## config.mk

```make
export PLATFORM = asap7
export DESIGN_NAME = ext_ram_loader
export DESIGN_NICKNAME = d
export VERILOG_FILES = /design/src/rtl/ext_ram_loader_pkg.sv /design/src/rtl/ext_ram_loader_frame_counter.sv /design/src/rtl/ext_ram_loader.sv
export SDC_FILE = /design/constraint.sdc
export NUM_CORES = 1
export LEC_CHECK = 0
export ABC_AREA = 1
export BUFFER_PORTS_ARGS = -buffer_cell BUFx3_ASAP7_75t_R
export CORE_MARGIN = 1
export CORE_UTILIZATION = 40
export CORNER = BC
export DETAILED_ROUTE_END_ITERATION = 16
export HOLD_SLACK_MARGIN = 15.0
export PLACE_DENSITY_LB_ADDON = 0.3
export SLEW_MARGIN = 5
export SYNTH_ARGS = -nofsm -noshare
export SYNTH_HDL_FRONTEND = slang
export SYNTH_SLANG_ARGS = --single-unit
export TNS_END_PERCENT = 20
```

## constraint.sdc

```tcl
# times in ps, capacitances in fF
create_clock -name clk -period 190 [get_ports clk]
set_input_delay 9.5 -clock clk [delete_from_list [all_inputs] [get_ports clk]]
set_output_delay 9.5 -clock clk [all_outputs]
set_load 3 [all_outputs]
```

## src/rtl/ext_ram_loader_pkg.sv

```systemverilog
// Shared types and defaults for the external-RAM LLR frame loader.
package ext_ram_loader_pkg;

  localparam int unsigned DEFAULT_FRAME_LEN = 256;

  typedef enum logic [1:0] {
    LOAD  = 2'd0,
    FULL  = 2'd1,
    DRAIN = 2'd2
  } state_t;

endpackage

```

## src/rtl/ext_ram_loader_frame_counter.sv

```systemverilog
// Modulo-FRAME_LEN counter with enable; last_c flags the final count of a frame.
module frame_counter #(
  parameter int unsigned CNT_WIDTH = 9,
  parameter int unsigned FRAME_LEN = 256
) (
  input  logic                 clk,
  input  logic                 rst,
  input  logic                 en,
  output logic [CNT_WIDTH-1:0] count,
  output logic                 last_c
);

  localparam logic [CNT_WIDTH-1:0] LAST = CNT_WIDTH'(FRAME_LEN - 1);

  assign last_c = (count == LAST);

  always_ff @(posedge clk or posedge rst) begin
    if (rst) begin
      count <= '0;
    end else if (en) begin
      count <= last_c ? '0 : count + CNT_WIDTH'(1);
    end
  end

endmodule

```

## src/rtl/ext_ram_loader.sv

```systemverilog
// Loads one frame of LLR words into an external RAM, then streams it to the decoder.
// Optional build macro LOADER_SATURATE_EN maps the most-negative input code to its symmetric value.
module ext_ram_loader
  import ext_ram_loader_pkg::*;
#(
  parameter int unsigned DATA_WIDTH = 8,
  parameter int unsigned ADDR_WIDTH = 8,
  parameter int unsigned FRAME_LEN  = DEFAULT_FRAME_LEN
) (
  input  logic                  clk,
  input  logic                  rst,
  input  logic [DATA_WIDTH-1:0] in_data,
  input  logic                  in_valid,
  output logic                  in_ready,
  output logic                  frame_full,
  input  logic                  rd_start,
  output logic [DATA_WIDTH-1:0] out_data,
  output logic                  out_valid,
  input  logic                  out_ready,
  output logic [ADDR_WIDTH-1:0] ram_address,
  output logic [DATA_WIDTH-1:0] ram_data_in,
  output logic                  ram_write_en,
  output logic                  ram_chip_sel,
  input  logic [DATA_WIDTH-1:0] ram_data_out
);

  localparam int unsigned CNT_WIDTH = ADDR_WIDTH + 1;

  state_t                  state;
  state_t                  state_next;
  logic   [CNT_WIDTH-1:0]  wr_cnt;
  logic   [CNT_WIDTH-1:0]  rd_cnt;
  logic                    wr_last;
  logic                    rd_last;
  logic                    wr_en;
  logic                    rd_en;
  logic                    rd_done;
  logic   [DATA_WIDTH-1:0] wdata;

`ifdef LOADER_SATURATE_EN
  localparam logic [DATA_WIDTH-1:0] MIN_CODE = {1'b1, {(DATA_WIDTH - 1) {1'b0}}};
  localparam logic [DATA_WIDTH-1:0] SAT_CODE = MIN_CODE | DATA_WIDTH'(1);

  assign wdata = (in_data == MIN_CODE) ? SAT_CODE : in_data;
`else
  assign wdata = in_data;
`endif

  frame_counter #(
    .CNT_WIDTH (CNT_WIDTH),
    .FRAME_LEN (FRAME_LEN)
  ) u_wr_cnt (
    .clk    (clk),
    .rst    (rst),
    .en     (wr_en),
    .count  (wr_cnt),
    .last_c (wr_last)
  );

  frame_counter #(
    .CNT_WIDTH (CNT_WIDTH),
    .FRAME_LEN (FRAME_LEN)
  ) u_rd_cnt (
    .clk    (clk),
    .rst    (rst),
    .en     (rd_en),
    .count  (rd_cnt),
    .last_c (rd_last)
  );

  always_ff @(posedge clk or posedge rst) begin
    if (rst) begin
      state <= LOAD;
    end else begin
      state <= state_next;
    end
  end

  // Next state plus the RAM port, which must follow the handshake in the same cycle.
  always_comb begin
    state_next   = state;
    in_ready     = 1'b0;
    wr_en        = 1'b0;
    rd_en        = 1'b0;
    ram_write_en = 1'b0;
    ram_chip_sel = 1'b0;
    ram_address  = '0;
    ram_data_in  = '0;
    case (state)
      LOAD: begin
        in_ready = !rst;
        if (in_valid && in_ready) begin
          wr_en        = 1'b1;
          ram_write_en = 1'b1;
          ram_chip_sel = 1'b1;
          ram_address  = ADDR_WIDTH'(wr_cnt);
          ram_data_in  = wdata;
          if (wr_last) begin
            state_next = FULL;
          end
        end
      end
      FULL: begin
        if (rd_start) begin
          state_next = DRAIN;
        end
      end
      DRAIN: begin
        if (!rd_done && (!out_valid || out_ready)) begin
          rd_en        = 1'b1;
          ram_chip_sel = 1'b1;
          ram_address  = ADDR_WIDTH'(rd_cnt);
        end
        if (rd_done && out_valid && out_ready) begin
          state_next = LOAD;
        end
      end
      default: begin
        state_next = LOAD;
      end
    endcase
  end

  assign frame_full = (state == FULL);

  // Output register; rd_done marks that every word of the frame has been fetched.
  always_ff @(posedge clk or posedge rst) begin
    if (rst) begin
      out_data  <= '0;
      out_valid <= 1'b0;
      rd_done   <= 1'b0;
    end else begin
      if (rd_en) begin
        out_data  <= ram_data_out;
        out_valid <= 1'b1;
        if (rd_last) begin
          rd_done <= 1'b1;
        end
      end else if (out_ready) begin
        out_valid <= 1'b0;
        if (rd_done && out_valid) begin
          rd_done <= 1'b0;
        end
      end
    end
  end

endmodule

```

* After elaboration in Yosys (flattened, before gate mapping) *
Cells that the tools add are included.

word-level totals
  bits in registers = 30
  bits of input ports = 21
  output and inout port bits = 29

operators by class
  add/subtract/negate cells = 2
  equality and inequality tests = 9
  multiplexer cells = 24
  reductions and logical operators = 13

operators by type and width
  kind                   count
  $mux W8                4
  $add A9 B1 Y9 const B  2
  $eq A9 B8 Y1 const B   2
  $mux W9                2
  $pmux W8 S2            1
  $mux W1                11
  $mux W2                4
  $ne A2 B1 Y1 const B   3
  $pmux W2 S3            1
  $logic_and A1 B1 Y1    4
  $ne A2 B2 Y1 const B   2
  $reduce_and A4 Y1      1
  $reduce_bool A2 Y1     2
  $logic_not A1 Y1       3
  $reduce_and A3 Y1      1
  $eq A2 B1 Y1 const B   1
  $eq A2 B2 Y1 const B   1
  $logic_not A2 Y1       1
  $pmux W1 S2            1
  $logic_or A1 B1 Y1     1

* Depth between registers and ports, before layout *
Gate-level depths: netlist (run 1).

  word-level depth = 7
  gate-level depth with buffers = 8
  gate-level depth less buffers = 7

* Cells and area by module *
A second synthesis (run 1) with hierarchy kept.

unflattened totals
  cells, all modules = 208
  area total of the unflattened synthesis = 28.854 µm²

modules (own cells, without submodules)
  module          times used  cells each  area each (µm²)
  frame_counter   2           51          7.859
  ext_ram_loader  1           106         13.137

* Worst setup path after synthesis (run 1) *
OpenSTA, ideal clock, no wires.

  path kind = reg2reg
  start point = register state[1]
  end point = register u_wr_cnt.count[6]
  library setup time = 14.7 ps
  arrival time = 143.7 ps
  setup slack = 31.6 ps
  stages on the path, launching flop included = 6
  path buffers = 1
  path through = DFFASRHQNx1 NAND2x2 NOR2x2 BUFx6f NAND3x2 XOR2x2

between the ends
  word-level cells in the longest chain between the ends = 2

ends and longest elaborated chain
  item                      line                                RTL
  start: declaration        ext_ram_loader.sv:29                state_t state;
  start signal: assignment  ext_ram_loader.sv:75                state <= state_next;
  $logic_not A2 Y1          ext_ram_loader.sv:89                case (state)
  $mux W1                   ext_ram_loader.sv:89
  end signal: assignment    ext_ram_loader_frame_counter.sv:21  count <= last_c ? '0 : count + CNT_WIDTH'(1);
  end: declaration          ext_ram_loader_frame_counter.sv:9   output logic [CNT_WIDTH-1:0] count,

No other way between the ends.
A chain may end at the register's enable or synchronous reset.

* Worst setup path in the final report (run 1) *
  start point = register state[0]
  end point = output port ram_address[5]

between the ends
  word-level cells in the longest chain between the ends = 2

ends and longest elaborated chain
  item                                                     line                  RTL
  $eq A2 B2 Y1 / $logic_not A2 Y1 (equally long branches)  ext_ram_loader.sv:89
  $pmux W8 S2 (*)                                          ext_ram_loader.sv:89
  end: declaration                                         ext_ram_loader.sv:20  output logic [ADDR_WIDTH-1:0] ram_address,

Mark *: on every way between the ends. The rest lies on a longest branch, timed or not.

==> reports/metrics.cfg, run 1 <==
[setup_path]
timing.rr.end = u_rd_cnt.count[0]
r2r-start = out_valid
critical_path_class = register to primary output
r2r_cells = 7
crit_path_top_delay_cell = DFFASRHQNx1
crit_path_end_kind = primary output
r2r_slack_ps = 6
cp.arrival_ps = 181
max_stage_delay_ps = 48
worstPathRequired_ps = 181
path_delay_family = buffers and inverters
startpoint_type = register
crit_chain = BUFx3 -> NAND2x2 -> NOR2x2 -> BUFx3 -> AO22x2 -> BUFx3
crit_fanout = 5
worstPathBufferInverterCount = 3
path_common_cell = BUFx3

[synthesis]
synth.avg_cell_area_sq_um = 0.142
synth_most_common_cell = DFFASRHQNx1
async_reset_ff_frac = 1.00
yosysWarnings = 1
ys_ff_latch = 30
yosysUniqueCellTypes = 32
syn_area_sq_um = 25.7
ys_top_cells_by_count = DFFASRHQNx1 (30), INVx1 (29), NOR2x1 (25)
synth.area.top_cells = DFFASRHQNx1 (44%), NOR2x1 (8.5%), INVx1 (4.9%)
synth.yosys.seq_area_share = 0.443
postSynthCellCount = 181
synth_area_leader_cell = DFFASRHQNx1
synth_ff_type = DFFASRHQNx1
synth_top_area_frac = 0.443

[routing]
antenna_left = 0
firstDrtPassIters = 2
wl_per_cell_microns = 1.36
drc = 0
wl_microns = 510
vias = 1988
drt-vias-per-instance = 5.30
drt-initial-drc-count = 30

[pwr]
total_power_uw = 678
pwr-share-comb = 0.319
irDropWorstVdd_v = 0.00532
clkPwrFrac = 0.277
internal_power_uw = 452
p_leak_uw = 0.0249
switching_share = 0.334
p_per_area_nw_per_um2 = 17800
p_switching_uw = 226
pwr-share-seq = 0.404

[placed_design]
io_buffers = 49
dp.cells = 317
post-dp-hpwl_microns = 362
gp_congestion = 0.519
placed_area_sq_um = 32.7

[sta]
rsz0062_at_grt = true
setup_viol = 2
hold_viol = 0
slew_viol_final = 0
clock_skew_ps = 3.35
max_freq_ghz = 5.24
period_needed_ps = 191
hold_ws_ps = 19.1
timing.slew.headroom = 0.787
layout_setup_ws_ps = -0.662
worst_pin_slew_ps = 68.2
period_share = 1.00

[layout]
antenna-diode-count = 0
finalInstanceArea_sq_um = 38.1
syn_to_final_growth_pct = 48.6
postLayoutCoreUtil = 0.614
layout-drive-gt1-share = 0.508
final_net_count = 337
layoutNonFillerInstCount = 375

[hold_path]
min_to = out_data[4]
hold-path-cell-count = 5
min_path_type = input pin to register
min_from = ram_data_out[4]

[global_route]
m3_usage = 0.142
busiest_layer = M3
grt_util_m4 = 0.0208
grt.overflow.total = 0
grt_pass1_vias = 1961
m2_usage = 0.136
grt_use_total = 0.0674
grt_max_degree = 31
grt_pass1_wl_microns = 865

[cts]
cts_root_buf = BUFx2
clkLatencyLatePin_ps = 37
path_clk_slew_ps = 22
clk_path_buf_depth = 2
clock_sinks = 30
cts_max_level = 2
cts_tree = done
cts_buffers = 5

[die]
num_io_pins = 50
die_area_sq_um = 100
die_h_microns = 10.0
fp-row-count = 29
die_width_microns = 10.0
start_util = 0.413
coreArea_sq_um = 62.2

[status]
status = complete, but fails checks
violations = negative setup slack

[run]
drv_cap = 0

through the flow:
stage                     setup TNS (ps)  setup slack [ps]
final                              -1.20            -0.662
after global routing               -97.5             -7.80
after CTS                          -17.8             -3.48
after floorplan                        0              31.6
after global placement                 0              20.6
after detailed placement               0              17.8
cell usage in the layout (no fill, tap or decap), drive strengths merged, types with 3 or more instances in the layout:
cell,count
BUF,111
INV,36
DFFASRHQN,30
TIEHI,30
NOR2,30
NAND2,17
AO21,16
AND2,13
XOR2,7
AND3,6
AOI21,4
AOI22,3
AO22,3
state kept, by name, indices dropped and copies added (netlist names):
name / count
out_data: 8
out_valid: 1
rd_done: 1
state: 2
u_rd_cnt.count: 9
u_wr_cnt.count: 9
layer usage:
layer,wire length [microns],share of wire
M5,32,0.063
M6,0,0
M4,31,0.061
M2,175,0.34
M3,270,0.53
M7,0,0
layout make-up:
class	instances	area (sq um)
tap	58	1.69
multi-input combinational	110	12.1
sequential	30	11.4
fill	334	24.0
inverter	36	1.74
tie	30	1.31
clock buffer	8	0.889
timing repair buffer	103	9.05
tightest hold or removal path, delay by kind of cell:
family,cells,cell delay [ps]
AOI/OAI and AO/OA,1,16
buffers and inverters,4,45
power groups by stage:
stage / logic (uW) / registers [uW] / clock network (uW)
3_5_place_dp: 192 / 280 / 0
5_1_grt: 226 / 276 / 197
6_report: 216 / 274 / 188
4_1_cts: 213 / 274 / 190
3_3_place_gp: 190 / 281 / 0
2_1_floorplan: 147 / 276 / 0
how the worst max path moves through the flow:
stage | from | to | cells after the start
after CTS | state[0] | ram_address[0] | 6
after floorplan | state[1] | u_wr_cnt.count[6] | 5
after global routing | out_valid | ram_address[7] | 7
final | state[0] | ram_address[5] | 6
after global placement | state[1] | u_wr_cnt.count[1] | 5
after detailed placement | state[1] | u_wr_cnt.count[1] | 5
timing repair:
action | in CTS | in global routing
setup buffers | 9 | 3
endpoints found under the hold margin | 45 | 0
cloned | 1 | 0
resized for setup | 14 | 1
endpoints found under the setup margin | 17 | 17
hold buffers | 37 | 0
pin swaps | 5 | 5
cell families (layout without fill, tap and decap cells):
logic type	count (synthesis)	after routing	synth area share
compound gates	31	31	0.133
xor+xnor	7	7	0.0449
buf+inv	41	147	0.0954
flops	30	30	0.443
other cells	1	30	0.00170
simple gates	71	72	0.282
Power figures use the tool's default switching activity.
==> inputs of run 2 (changes only) <==
Settings changed: CTS_BUF_LIST set to BUFx2_ASAP7_75t_R.
==> run 2 against run 1 <==
The flow still finishes with violations (negative setup slack). Fmax is 1.2% lower. Largest cell class unchanged. First-iteration DRC count is 47% higher. Global-route usage is 0.094 points higher. Worst hold slack worse by 0.42 ps. Count of clock-buffer cells in the layout is 3 lower. Clock skew is 0.31 ps lower. Total power is 8.8% lower. Combinational power hardly changed. Flip-flop and latch count stayed put. Die area stayed put. Register-to-register slack hardly changed.
==> reports/metrics.cfg, run 2 (synthesized netlist as in run 1, its figures left out) <==
[cts]
clkLatencyLatePin_ps = 37  ; about the same
cts_tree = done
cts_root_buf = BUFx2
clock_sinks = 30  ; unchanged
cts_buffers = 5  ; unchanged
clk_path_buf_depth = 2  ; unchanged
path_clk_slew_ps = 22  ; about the same
cts_max_level = 2  ; unchanged

[die]
die_h_microns = 10.0  ; unchanged
coreArea_sq_um = 62.2  ; unchanged
die_area_sq_um = 100  ; unchanged
die_width_microns = 10.0  ; unchanged
fp-row-count = 29  ; unchanged
num_io_pins = 50  ; unchanged
start_util = 0.413  ; unchanged

[sta]
period_share = 1.02  ; +0.0124
layout_setup_ws_ps = -3.02  ; -2.36 ps
clock_skew_ps = 3.04  ; -0.311 ps
rsz0062_at_grt = true
worst_pin_slew_ps = 69.6  ; +1.43 ps
period_needed_ps = 193  ; +2.35 ps
setup_viol = 16  ; +14
slew_viol_final = 0  ; unchanged
max_freq_ghz = 5.18  ; -1.2%
hold_viol = 0  ; unchanged
timing.slew.headroom = 0.782  ; -0.00448
tns_ps = -28.8  ; -27.6 ps

[setup_path]
startpoint_type = register
crit_fanout = 5  ; unchanged
r2r_cells = 6  ; -1
crit_path_end_kind = primary output
worstSetupPathDepth = 5  ; -1
crit_path_top_delay_cell = DFFASRHQNx1
max_stage_delay_ps = 60  ; +13 ps
critical_path_class = register to primary output
r2r_slack_ps = 5  ; about the same
crit_chain = NAND2x2 -> NOR2x2 -> BUFx3 -> AO22x2 -> BUFx6f
worstPathBufferInverterCount = 2  ; -1
cp.arrival_ps = 184  ; +2 ps
worstPathRequired_ps = 181  ; about the same
path_delay_family = flip-flops

[global_route]
grt.overflow.total = 0  ; unchanged
grt_pass1_wl_microns = 868  ; +0.35%
grt_use_total = 0.0683  ; +0.000939
grt_max_degree = 31  ; unchanged
grt_pass1_vias = 1955  ; -0.31%

[routing]
dr.max_layer_used = M5
wl_microns = 517  ; +1.4%
m4_length_microns = 32  ; +3.2%
drc = 0  ; unchanged
wl_m2_microns = 178  ; +1.7%
drt-initial-drc-count = 44  ; +47%
vias = 2001  ; +0.65%
wl_m3_microns = 272  ; +0.74%
firstDrtPassIters = 2  ; unchanged
wl_per_cell_microns = 1.38  ; +1.4%
antenna_left = 0  ; unchanged
drt-vias-per-instance = 5.34  ; +0.65%

[layout]
final_common_cell = BUFx3
syn_to_final_growth_pct = 47.6
final_net_count = 337  ; unchanged
finalInstanceArea_sq_um = 37.9  ; -0.61%
antenna-diode-count = 0  ; unchanged
layout-drive-gt1-share = 0.508  ; unchanged
reg.largest.list = u_rd_cnt.count (9), u_wr_cnt.count (9), out_data (8)
layout_common_cells = BUFx3 (54), BUFx2 (42), DFFASRHQNx1 (30), TIEHIx1 (30), INVx1 (29)

[pwr]
p_leak_uw = 0.0247  ; -0.67%
total_power_uw = 618  ; -8.8%
irDropWorstVdd_v = 0.00441  ; -17%
p_per_area_nw_per_um2 = 16300  ; -8.3%

[status]
violations = negative setup slack
status = complete, but fails checks

[placed_design]
post-dp-hpwl_microns = 362  ; unchanged
placed_area_sq_um = 32.7  ; unchanged
gp_congestion = 0.519  ; unchanged
io_buffers = 49  ; unchanged

[run]
drv_cap = 0  ; unchanged

[hold_path]
min_path_type = input pin to register
hold-path-cell-count = 5  ; unchanged

==> run 2: changes by cell type in the layout (fill, tap and decap cells not counted), sizes merged <==
cell	change
BUF	-3
INV	+3
==> run 2: final timing paths <==
path	startpoint	endpoint
max	state[1]	ram_address[5]
min reg2reg	u_wr_cnt.count[8]	u_wr_cnt.count[8]
min	ram_data_out[4]	out_data[4]
max in group asynchronous	rst	u_rd_cnt.count[4]
min in group asynchronous	rst	u_wr_cnt.count[8]
max reg2reg	state[1]	u_rd_cnt.count[0]
==> run 2: metal layers <==
| layer | GRT usage | up-vias |
|---|---|---|
| M7 | 0 | - |
| M6 | 0 | 0 |
| M5 | 0.0306 | 0 |
| M4 | 0.0220 | 45 |
| M3 | 0.142 | 103 |
| M2 | 0.137 | 1063 |
| M1 | - | 790 |
==> run 2: cell type report <==
class	instances	area, sq um
tie cells	30	1.31
fillers	337	24.2
clock inverters	3	0.175
inverters	36	1.74
multi-input cells	110	12.1
well taps	58	1.69
repair buffers	103	9.17
clock buffers	5	0.365
flip-flops and latches	30	11.4
==> run 2: timing repair <==
item	4_1_cts	5_1_grt
setup endpoints to repair	18	18
hold buffers	37	0
setup buffers	9	3
hold endpoints to repair	45	0
resized for setup	15	1
pin swaps	5	5
cloned	1	0
==> run 2: where the power goes <==
part	internal, uW	switching, uW
Sequential	241	32.7
Combinational	106	112
Clock	40.5	85.6
Total	387	231
==> run 2: tightest hold or removal path: stages <==
cell	delay, ps
BUFx2	10
BUFx3	11
BUFx2	12
AO21x2	16
BUFx2	12
==> run 2: metrics by stage <==
stage / std cells / setup slack (ps) / util / hold slack, ps
4_1_cts: 372 / -4.43 / 0.604 / 17.5
5_1_grt: 375 / -9.57 / 0.610 / 17.3
2_1_floorplan: 210 / 31.6 / - / 8.39
3_5_place_dp: 317 / 17.8 / 0.526 / 24.8
3_3_place_gp: 317 / 20.6 / 0.526 / 24.4
6_report: 375 / -3.02 / 0.610 / 18.7
==> inputs of run 3 (changes only) <==
Settings changed: BUFFER_PORTS_ARGS -buffer_cell BUFx3_ASAP7_75t_R to -buffer_cell BUFx2_ASAP7_75t_R, CELL_PAD_IN_SITES_DETAIL_PLACEMENT set to 0, CELL_PAD_IN_SITES_GLOBAL_PLACEMENT set to 1.
==> run 3 against run 2 <==
Count of clock-buffer cells in the layout did not move. Worst hold slack got worse by 2.0 ps. Critical path type unchanged. Critical endpoint is now ram_address[2]. Register-to-register slack worse by 3 ps. The flow still finishes with violations (negative setup slack).
==> reports/metrics.cfg, run 3 (synthesized netlist as in run 1, its figures left out) <==
[status]
status = complete, but fails checks
violations = negative setup slack

[layout]
finalInstanceArea_sq_um = 37.4  ; -1.3%
antenna-diode-count = 0  ; unchanged
final_net_count = 338  ; +0.30%
layout_common_cells = BUFx2 (71), DFFASRHQNx1 (30), TIEHIx1 (30), INVx1 (29)
multi_input_area_sq_um = 12.0  ; -0.48%
syn_to_final_growth_pct = 45.7
regArea_sq_um = 11.4  ; unchanged
layout-drive-gt1-share = 0.506  ; -0.00156
reg.largest.list = u_rd_cnt.count (9), u_wr_cnt.count (9), out_data (8)
n_fill_cell = 371  ; +10%
final_common_cell = BUFx2

[die]
die_width_microns = 10.0  ; unchanged
fp-row-count = 29  ; unchanged
coreArea_sq_um = 62.2  ; unchanged
start_util = 0.413  ; unchanged
die_area_sq_um = 100  ; unchanged
num_io_pins = 50  ; unchanged
die_h_microns = 10.0  ; unchanged

[pwr]
irDropWorstVdd_v = 0.00498  ; +13%
clkPwrFrac = 0.191  ; -0.013
pwr-share-seq = 0.456  ; +0.013
p_per_area_nw_per_um2 = 16000  ; -1.7%
p_switching_uw = 219  ; -5.2%
switching_share = 0.365  ; -0.00844
p_leak_uw = 0.0236  ; -4.5%
pwr-share-comb = 0.353  ; about the same
internal_power_uw = 381  ; -1.7%

[sta]
tns_ps = -14.8  ; +14.0 ps
layout_setup_ws_ps = -3.75  ; -0.736 ps
clock_skew_ps = 2.93  ; -0.108 ps
hold_viol = 0  ; unchanged
max_freq_ghz = 5.16  ; -0.38%
slew_viol_final = 0  ; unchanged
period_needed_ps = 194  ; +0.736 ps
rsz0062_at_grt = true
timing.slew.headroom = 0.788  ; +0.00513
worst_pin_slew_ps = 68.0  ; -1.64 ps
period_share = 1.02  ; +0.00388
setup_viol = 8  ; -8

[run]
drv_cap = 0  ; unchanged

[global_route]
grt.overflow.total = 0  ; unchanged
grt_max_degree = 31  ; unchanged
grt_pass1_vias = 1922  ; -1.7%
grt_use_total = 0.0647  ; -0.00355
grt_pass1_wl_microns = 825  ; -5.0%

[cts]
clkLatencyLatePin_ps = 36  ; about the same
clock_sinks = 30  ; unchanged
cts_max_level = 2  ; unchanged
cts_root_buf = BUFx2
cts_buffers = 5  ; unchanged
cts_tree = done
clk_path_buf_depth = 2  ; unchanged
path_clk_slew_ps = 21  ; -2 ps

[placed_design]
gp_congestion = 0.507  ; -2.4%
placed_area_sq_um = 32.0  ; -2.2%
io_buffers = 49  ; unchanged
post-dp-hpwl_microns = 358  ; -0.99%
pre_cts_ws_ps = 14.3  ; -3.52 ps

[routing]
vias = 1945  ; -2.8%
antenna_left = 0  ; unchanged
drc = 0  ; unchanged
wl_per_cell_microns = 1.33  ; -3.8%
drt-initial-drc-count = 24  ; -45%
wl_m2_microns = 190  ; +6.7%
drt-vias-per-instance = 5.20  ; -2.5%
wl_m3_microns = 244  ; -10%
m4_length_microns = 33  ; +3.1%
firstDrtPassIters = 2  ; unchanged
wl_microns = 496  ; -4.1%

[setup_path]
crit_chain = BUFx3 -> NAND2x2 -> NOR2x2 -> BUFx6f -> AO22x1 -> BUFx3
cp-startpoint = state[0]
r2r_slack_ps = 2  ; -3 ps
r2r-start = out_valid
max_stage_delay_ps = 48  ; -12 ps
crit_path_top_delay_cell = DFFASRHQNx1
timing.rr.end = u_rd_cnt.count[4]
path_common_cell = BUFx3
worstPathRequired_ps = 181  ; about the same
cp.arrival_ps = 184  ; about the same
r2r_cells = 8  ; +2
crit_path_end_kind = primary output
critical_path_class = register to primary output
crit_fanout = 6  ; +1
startpoint_type = register

[hold_path]
min_path_type = input pin to register
hold-path-cell-count = 6  ; +1
min_from = out_ready
min_to = out_valid

[run 3: changes by cell type in the layout (fill, tap and decap cells not counted), sizes merged]
cell	change
INV	-2
BUF	+1
[run 3: routing by layer]
| metal | global-route usage | vias up | share of wire |
|---|---|---|---|
| M2 | 0.135 | 1033 | 0.38 |
| M6 | 0 | 0 | 0 |
| M5 | 0.0272 | 0 | 0.056 |
| M7 | 0 | - | 0 |
| M1 | - | 788 | - |
| M3 | 0.130 | 81 | 0.49 |
| M4 | 0.0245 | 43 | 0.067 |
[run 3: critical path: cells and delay by family (launching register included)]
| kind | cells | cell delay, ps |
|---|---|---|
| AND/OR/NAND/NOR | 2 | 26 |
| buffers and inverters | 3 | 52 |
| flip-flops | 1 | 48 |
| AO/OA/AOI/OAI | 1 | 19 |
[run 3: final cells by class]
type / instances / area share
flip-flops and latches: 30 / 0.304
tie cells: 30 / 0.0351
inverters: 36 / 0.0464
clock buffers: 5 / 0.00975
clock inverters: 1 / 0.00156
repair buffers: 104 / 0.236
multi-input cells: 110 / 0.322
well taps: 58 / 0.0452
[run 3: per-stage QoR]
stage / total power [uW] / hold WS (ps) / util / std cells
6_report: 600 / 16.7 / 0.602 / 374
3_3_place_gp: 461 / 24.3 / 0.514 / 317
5_1_grt: 621 / 15.8 / 0.602 / 374
3_5_place_dp: 463 / 24.6 / 0.514 / 317
4_1_cts: 604 / 17.7 / 0.597 / 371
2_1_floorplan: 423 / 8.39 / - / 210
[run 3: worst max-delay path by stage]
stage	to	slack, ps	cells past startpoint
2_1_floorplan	u_wr_cnt.count[6]	32	5
3_3_place_gp	u_wr_cnt.count[1]	17	5
3_5_place_dp	u_wr_cnt.count[1]	14	5
4_1_cts	ram_address[7]	-6	7
5_1_grt	ram_address[2]	-11	6
6_report	ram_address[2]	-4	6
[run 3: power by group through the flow]
stage / combinational [uW] / clock, uW / sequential [uW]
floorplan: 147 / 0 / 276
global placement: 182 / 0 / 279
detailed placement: 183 / 0 / 280
CTS: 213 / 118 / 273
global route: 222 / 124 / 275
finish: 211 / 115 / 273
[run 3: repair_timing]
item,CTS,global route
pin swaps,7,5
gates cloned,1,0
gates resized for setup,32,1
hold buffers,34,0
setup buffers,13,3
hold endpoints to repair,42,0
endpoints found under the setup margin,18,21
